<file path="src/rtl/bin_to_bcd_seq.sv">
// -----------------------------------------------------------------------------
// bin_to_bcd_seq
//
// Sequential binary-to-BCD converter using shift-and-add-3 (double dabble).
// A WIDTH-bit binary value is captured on a start strobe and converted in
// WIDTH shift cycles. The result is presented as DIGITS packed BCD digits,
// along with an overflow flag for values that do not fit.
//
// Ports
//   i_clk    in   1          system clock, rising edge
//   i_rst    in   1          synchronous reset, active-high, dominates all inputs
//   i_start  in   1          conversion request, honoured in IDLE and DONE only
//   i_bin    in   WIDTH      binary operand, captured when i_start is accepted
//   o_busy   out  1          high while converting (SHIFT state)
//   o_done   out  1          one-cycle pulse; o_bcd/o_ovf valid from this cycle
//   o_bcd    out  4*DIGITS   packed BCD result, digit 0 (units) in bits [3:0]
//   o_ovf    out  1          result exceeded DIGITS digits; o_bcd is value mod 10^DIGITS
//
// Handshake: i_start is a request sampled on the rising edge while the block
// is idle or in its DONE cycle. Requests made during SHIFT are dropped, not
// queued. o_done is a single-cycle strobe. It carries no ready/ack, and the
// result stays on o_bcd/o_ovf until the next conversion completes.
//
// Internal FSM state is held in state_q (IDLE, SHIFT, DONE), which checkers
// can reach hierarchically.
// -----------------------------------------------------------------------------
module bin_to_bcd_seq #(
  parameter int WIDTH  = 8,
  parameter int DIGITS = 3
) (
  input  logic                  i_clk,
  input  logic                  i_rst,
  input  logic                  i_start,
  input  logic [WIDTH-1:0]      i_bin,
  output logic                  o_busy,
  output logic                  o_done,
  output logic [4*DIGITS-1:0]   o_bcd,
  output logic                  o_ovf
);

  localparam int CW = $clog2(WIDTH + 1);
  localparam int BW = 4 * DIGITS;

  typedef enum logic [1:0] {
    IDLE  = 2'd0,
    SHIFT = 2'd1,
    DONE  = 2'd2
  } state_t;

  state_t          state_q, state_d;
  logic [CW-1:0]   cnt_q;
  logic [WIDTH-1:0] bin_q;
  logic [BW-1:0]   work_q;
  logic            ovf_work_q;
  logic [BW-1:0]   bcd_q;
  logic            ovf_q;

  logic            accept;
  logic            finish;
  logic [BW-1:0]   adj;
  logic [BW-1:0]   work_nx;
  logic            ovf_nx;

  // One double-dabble iteration. Each digit is corrected independently, and
  // no carry passes between digits. Because of this, the lower digits stay
  // exact even when the top digit overflows.
  always_comb begin
    adj = work_q;
    for (int k = 0; k < DIGITS; k++) begin
      if (work_q[4*k +: 4] >= 4'd5) begin
        adj[4*k +: 4] = work_q[4*k +: 4] + 4'd3;
      end
    end
    work_nx = {adj[BW-2:0], bin_q[WIDTH-1]};
    ovf_nx  = ovf_work_q | adj[BW-1];
  end

  // Next-state logic and control strobes.
  always_comb begin
    state_d = state_q;
    accept  = 1'b0;
    finish  = 1'b0;
    case (state_q)
      IDLE: begin
        if (i_start) begin
          accept  = 1'b1;
          state_d = SHIFT;
        end
      end
      SHIFT: begin
        // The counter still holds the iteration being done in this cycle.
        if (cnt_q == CW'(1)) begin
          finish  = 1'b1;
          state_d = DONE;
        end
      end
      DONE: begin
        if (i_start) begin
          accept  = 1'b1;
          state_d = SHIFT;
        end else begin
          state_d = IDLE;
        end
      end
      default: state_d = IDLE;
    endcase
  end

  always_ff @(posedge i_clk) begin
    if (i_rst) begin
      state_q    <= IDLE;
      cnt_q      <= '0;
      bin_q      <= '0;
      work_q     <= '0;
      ovf_work_q <= 1'b0;
      bcd_q      <= '0;
      ovf_q      <= 1'b0;
    end else begin
      state_q <= state_d;
      if (accept) begin
        bin_q      <= i_bin;
        work_q     <= '0;
        ovf_work_q <= 1'b0;
        cnt_q      <= CW'(WIDTH);
      end else if (state_q == SHIFT) begin
        bin_q      <= bin_q << 1;
        work_q     <= work_nx;
        ovf_work_q <= ovf_nx;
        cnt_q      <= cnt_q - CW'(1);
      end
      // Publish the final iteration's values directly. The result is then
      // valid in the DONE cycle itself.
      if (finish) begin
        bcd_q <= work_nx;
        ovf_q <= ovf_nx;
      end
    end
  end

  assign o_busy = (state_q == SHIFT);
  assign o_done = (state_q == DONE);
  assign o_bcd  = bcd_q;
  assign o_ovf  = ovf_q;

endmodule

</file>
<file path="config.mk">
export PLATFORM = ihp-sg13g2
export DESIGN_NAME = bin_to_bcd_seq
export DESIGN_NICKNAME = d
export VERILOG_FILES = /design/src/rtl/bin_to_bcd_seq.sv
export SDC_FILE = /design/constraint.sdc
export NUM_CORES = 1
export LEC_CHECK = 0
export ABC_AREA = 1
export BUFFER_PORTS_ARGS = -buffer_cell sg13g2_buf_2
export CAP_MARGIN = 20
export CELL_PAD_IN_SITES_DETAIL_PLACEMENT = 0
export CELL_PAD_IN_SITES_GLOBAL_PLACEMENT = 1
export CORE_ASPECT_RATIO = 0.75
export CORE_MARGIN = 24
export CORE_UTILIZATION = 41
export DETAILED_ROUTE_END_ITERATION = 10
export GPL_TIMING_DRIVEN = 0
export HOLD_SLACK_MARGIN = 0.15
export PLACE_DENSITY = 0.77
export SETUP_SLACK_MARGIN = 0.02
export SLEW_MARGIN = 10
export SYNTH_ARGS = -nofsm -noshare
export SYNTH_HDL_FRONTEND = slang
export SYNTH_SLANG_ARGS = --single-unit
</file>
<file path="constraint.sdc">
create_clock -name i_clk -period 0.9 [get_ports i_clk]
set_clock_uncertainty 0.1 [all_clocks]
set_input_delay 0.045 -clock i_clk [delete_from_list [all_inputs] [get_ports i_clk]]
set_output_delay 0.045 -clock i_clk [all_outputs]
set_load 0.02 [all_outputs]
</file>
* Word level (Yosys, flattened, before mapping) *
Index checks and enable logic that the tools add are counted.
W data, S select, Z words.

cells by class
  add/sub/neg operators = 4
  magnitude comparators = 3
  equality and inequality tests = 5
  muxes and demuxes = 15
  bitwise operators = 1
  reductions and logical operators = 5

operators by type and width
  kind                   number
  $mux W4                5
  $mux W8                2
  $add A4 B2 Y4 const B  3
  $ge A4 B3 Y1 const B   3
  $pmux W2 S3            1
  $mux W1                5
  $eq A4 B1 Y1 const B   1
  $mux W2                2
  $reduce_or A2 Y1       2
  $sub A4 B1 Y4 const B  1
  $eq A2 B1 Y1 const B   1
  $eq A2 B2 Y1 const B   1
  $logic_not A2 Y1       1
  $ne A2 B1 Y1 const B   1
  $ne A2 B2 Y1 const B   1
  $reduce_and A2 Y1      1
  $reduce_bool A2 Y1     1
  $or A1 B1 Y1           1

storage, ports and cells
  flip-flop bits (word level) = 40
  input port bits = 11
  output and inout bits = 15
  logic and storage cells = 41

* Depth between registers and ports, before layout *
  word-level depth = 4
  depth in mapped cells = 7
  mapped depth without buffers = 7

* Worst setup path after synthesis *
No wires, ideal clock.

  kind = register to register
  from = reg cnt_q[0]
  to = reg bcd_q[5] (netlist: o_bcd[5])
  library setup time = 0.121 ns
  arrival time = 0.766 ns
  required time = 0.679 ns
  path slack = -0.087 ns
  cell stages (with the launch flop) = 8
  path buffers = 1
  clock period less this slack = 0.987 ns
  cell sequence = dfrbpq_1 inv_4 nor2_2 nand3_1 nor2_2 buf_8 o21ai_1 nor2_1

between the ends
  longest elaborated chain between the ends = 3

ends and longest elaborated chain
  element                 RTL line  source
  from (decl)             51        logic [CW-1:0] cnt_q;
  from (signal assigned)  124       cnt_q <= CW'(WIDTH);
  from (signal assigned)  129       cnt_q <= cnt_q - CW'(1);
  $eq A4 B1 Y1            92        if (cnt_q == CW'(1)) begin
  $mux W1                 92
  $mux W1                 83        case (state_q)
  to (signal assigned)    134       bcd_q <= work_nx;
  to (decl)               55        logic [BW-1:0] bcd_q;

No other way between the ends.
A chain may end at the register's enable or synchronous reset.

* Worst setup path in the final report *
  from = in i_rst
  to = reg work_q[2]

between the ends
  longest elaborated chain between the ends = 1

ends and longest elaborated chain
  element                     RTL line  source
  from (decl)                 32        input logic i_rst,
  $reduce_or A2 Y1 (no line)  -
  to (signal assigned)        127       work_q <= work_nx;
  to (decl)                   53        logic [BW-1:0] work_q;

No other way between the ends.

==> parameters.txt <==
Parameter                              Value

Placement
  Routability cong.    about 0.47
  Number of port buffers    24
  Instance area at placement    approximately 4200 um^2
  Placed wire-length estimate after detailed placement    between 5 and 6 mm

Drt
  DR WL Metal3    between 3 and 4 mm
  Wirelength per Cell    approximately 22 um
  Wire length on Metal4    around 140 um
  Via density per instance    between 5 and 6
  Post-detailed-route DRC marker count    0
  Detailed-route wire length    around 8 mm
  Post-route ant nets    0
  Metal2 wire length    about 4.3 mm
  Total vias in the final route    around 1800
  Detailed-router iteration count before antenna repair    4
  Violation count after the first detailed-routing iteration    just under 100

Global routing
  Global-route usage over all layers    under 10%
  Overall overflow remaining after global route    0
  Pin count of the biggest net entering global routing    9
  Via count of the first global-routing pass    between 1500 and 2000
  Initial antenna violation count    0
  Global-route wire length before repair    around 12 mm

STA
  Max-Slew Margin vs Limit    89.5%
  Worst Setup Slack, final    -0.192 ns
  Peak Freq    916 MHz
  Minimum clock period    1.09 ns
  Number of hold-slack violations in the final timing report    0
  Actual transition at the worst max-transition pin    approximately 0.26 ns
  Setup repair after global routing missed its margin    yes
  Total of endpoints with negative setup slack in the final report    between 40 and 50
  Final clock period utilization by the worst path    121%
  Final max-slew violation count    0
  Max-fanout violation count    0

Outcome
  Outcome    finished, violations left
  Violations in the final reports    setup timing

Synth
  Distinct cells, synth    23
  Synth Warn #    1
  Post-synthesis instance total    223
  Sequential area share after synthesis    between 50 and 60%
  Synthesized cell area    3580 um^2
  Mapped Avg Cell Area    16.1 um^2
  Count of state elements after synthesis    40

Clock network
  Clock latency on the worst-skew pair    0.23 ns
  Maximum level of the CTS H-tree    3
  Longest Clk Path Bufs    2
  Clock tree root buffer cell    sg13g2_buf_4
  Post-CTS clock slew at the launch and capture registers of the worst setup and hold paths    roughly 0.050 ns
  Clock tree from TritonCTS    built
  Inserted Clock Buffers    9
  Number of sinks driven by the clock tree    40

Finish
  Fraction of final layout cells sized beyond drive strength 1    between 30% and 40%
  Post-route cell area    roughly 5500 um^2
  Top library cells by usage in the layout, fill and taps aside    sg13g2_tiehi (40), sg13g2_dfrbpq_1 (33), sg13g2_buf_1 (32)
  Commonest non-fill, non-tap cell in the layout    sg13g2_tiehi
  Antenna cells    0
  Fin nets    between 300 and 400
  Layout Area Growth over Synthesis    53.0%
  Filler cells    406

Worst setup path
  Capturing instance or port of the critical path    work_q[2]
  Slack of the worst reg-to-reg path    -0.19 ns
  Critical path startpoint    i_rst
  Type of element capturing the critical path    flop
  Biggest fanout along the worst timing path    6
  Critical Path Start Type    primary input
  Critical path start-end classification    in -> reg
  Worst r2r dst    o_bcd[2]
  CP required    a little over 0.9 ns
  R2R cell count    7
  Worst reg2reg startpoint    cnt_q[3]
  CP Data Arrival Time    1.10 ns

Floorplan
  Number of placed I/O pins    26
  X dimension of the die    between 150 and 200 um
  Die area    20100 um^2
  Core outline area    approximately 8000 um^2
  Die boundary height    between 100 and 150 um
  Site Rows    20
  Initial standard-cell utilization of the core    roughly 44%
  Number of well taps    0

Power and ir drop
  Post-route total power    4.12 mW
  Static leakage power    207 nW
  Worst-case vdd ir drop    7.06 mV
  Power per Cell Area    approximately 750 nW/um^2

Min path
  Path type of the worst min-delay path    in -> reg

Job
  Maximum Capacitance Violations    0
## layout make-up
cell class	instances	area, um^2	share of cell area, %
Timing Repair Buffer	77	1150	21.0
Sequential cell	40	1970	36.0
Clock buffer	16	181	3.31
Inverter	32	207	3.77
Buffer	9	216	3.94
Multi-Input combinational cell	141	1460	26.7
Tie cell	40	290	5.30
## critical path, cell delays in order
cell and delay, ns:
sg13g2_buf_4 0.06, sg13g2_dlygate4sd3_1 0.53, sg13g2_nor2_2 0.13, sg13g2_buf_2 0.11, sg13g2_inv_4 0.05, sg13g2_a21oi_2 0.06
sg13g2_nor2b_1 0.11
## sequential cells by signal (all words and copies together) (netlist names)
| signal | cells |
|---|---|
| bin_q | 8 |
| cnt_q | 4 |
| o_bcd | 12 |
| o_ovf | 1 |
| ovf_work_q | 1 |
| state_q | 2 |
| work_q | 12 |
## cells in the mapped netlist, drive strengths merged
master  instances  area, um^2
dfrbpq         40        1960
inv            32         183
o21ai          30         272
a21oi          29         263
nor2           22         174
nor2b          19         172
nor3           11        99.8
nand2          10        72.6
buf             9         118
xnor2           7         102
a221oi          6        87.1
nand2b          3        27.2
a22oi           1        10.8
and3            1        12.7
nand3           1        9.07
nand4           1        10.9
tiehi           1        7.26
## power breakdown
| part | total (mW) | switching, mW | internal [mW] |
|---|---|---|---|
| Sequential | 2.58 | 0.0460 | 2.53 |
| Clock | 0.873 | 0.419 | 0.454 |
| Combinational | 0.665 | 0.299 | 0.366 |
| Total | 4.12 | 0.764 | 3.35 |
## cell families (layout without fill, tap and decap cells)
logic type,after synthesis,count (layout),synth area share [%]
and+or+nand+nor,68,68,16.2
AOI/OAI and AO/OA,66,66,17.7
buffers and inverters,41,134,8.41
DFF,40,40,54.7
xor gates and xnor gates,7,7,2.84
other,1,40,0.203
## worst min path at each step
| stage | from | endpoint | slack (ns) | cells after the start |
|---|---|---|---|---|
| final | i_rst | o_bcd[3] | 0.13 | 5 |
| after global routing | i_start | bin_q[3] | 0.14 | 6 |
| after CTS | i_start | state_q[0] | 0.10 | 5 |
| after detailed placement | i_bin[3] | bin_q[3] | 0.14 | 3 |
| after global placement | i_rst | state_q[0] | 0.14 | 2 |
| after floorplan | i_bin[2] | bin_q[2] | 0.07 | 2 |
## per-layer routing
metal   vias up  share of wire (%)  global-route usage (%)
Metal5        -                  0                       0
Metal4        0                1.8                       0
Metal3       29                 44                    8.92
Metal2      780                 54                    13.2
Metal1      989                  -                       -
## metrics by stage
step	cells	hold WS [ns]	TNS [ns]	utilization [%]	worst slack, ns
final	355	0.132	-5.97	67.4	-0.192
after global routing	355	0.137	-7.98	67.4	-0.263
after CTS	343	0.102	-5.07	63.4	-0.185
after detailed placement	296	0.135	-11.74	51.3	-0.491
after global placement	286	0.136	-4.84	50.4	-0.290
after floorplan	262	0.0667	-0.386	-	-0.0725
## timing repair
action,CTS,global route
hold buffers,10,1
pin swaps,9,20
setup buffers,22,12
gates resized for setup,76,25
gates cloned,0,0
endpoints found under the setup margin,41,41
endpoints found under the hold margin,22,13
(Power assumes the default switching activity.)
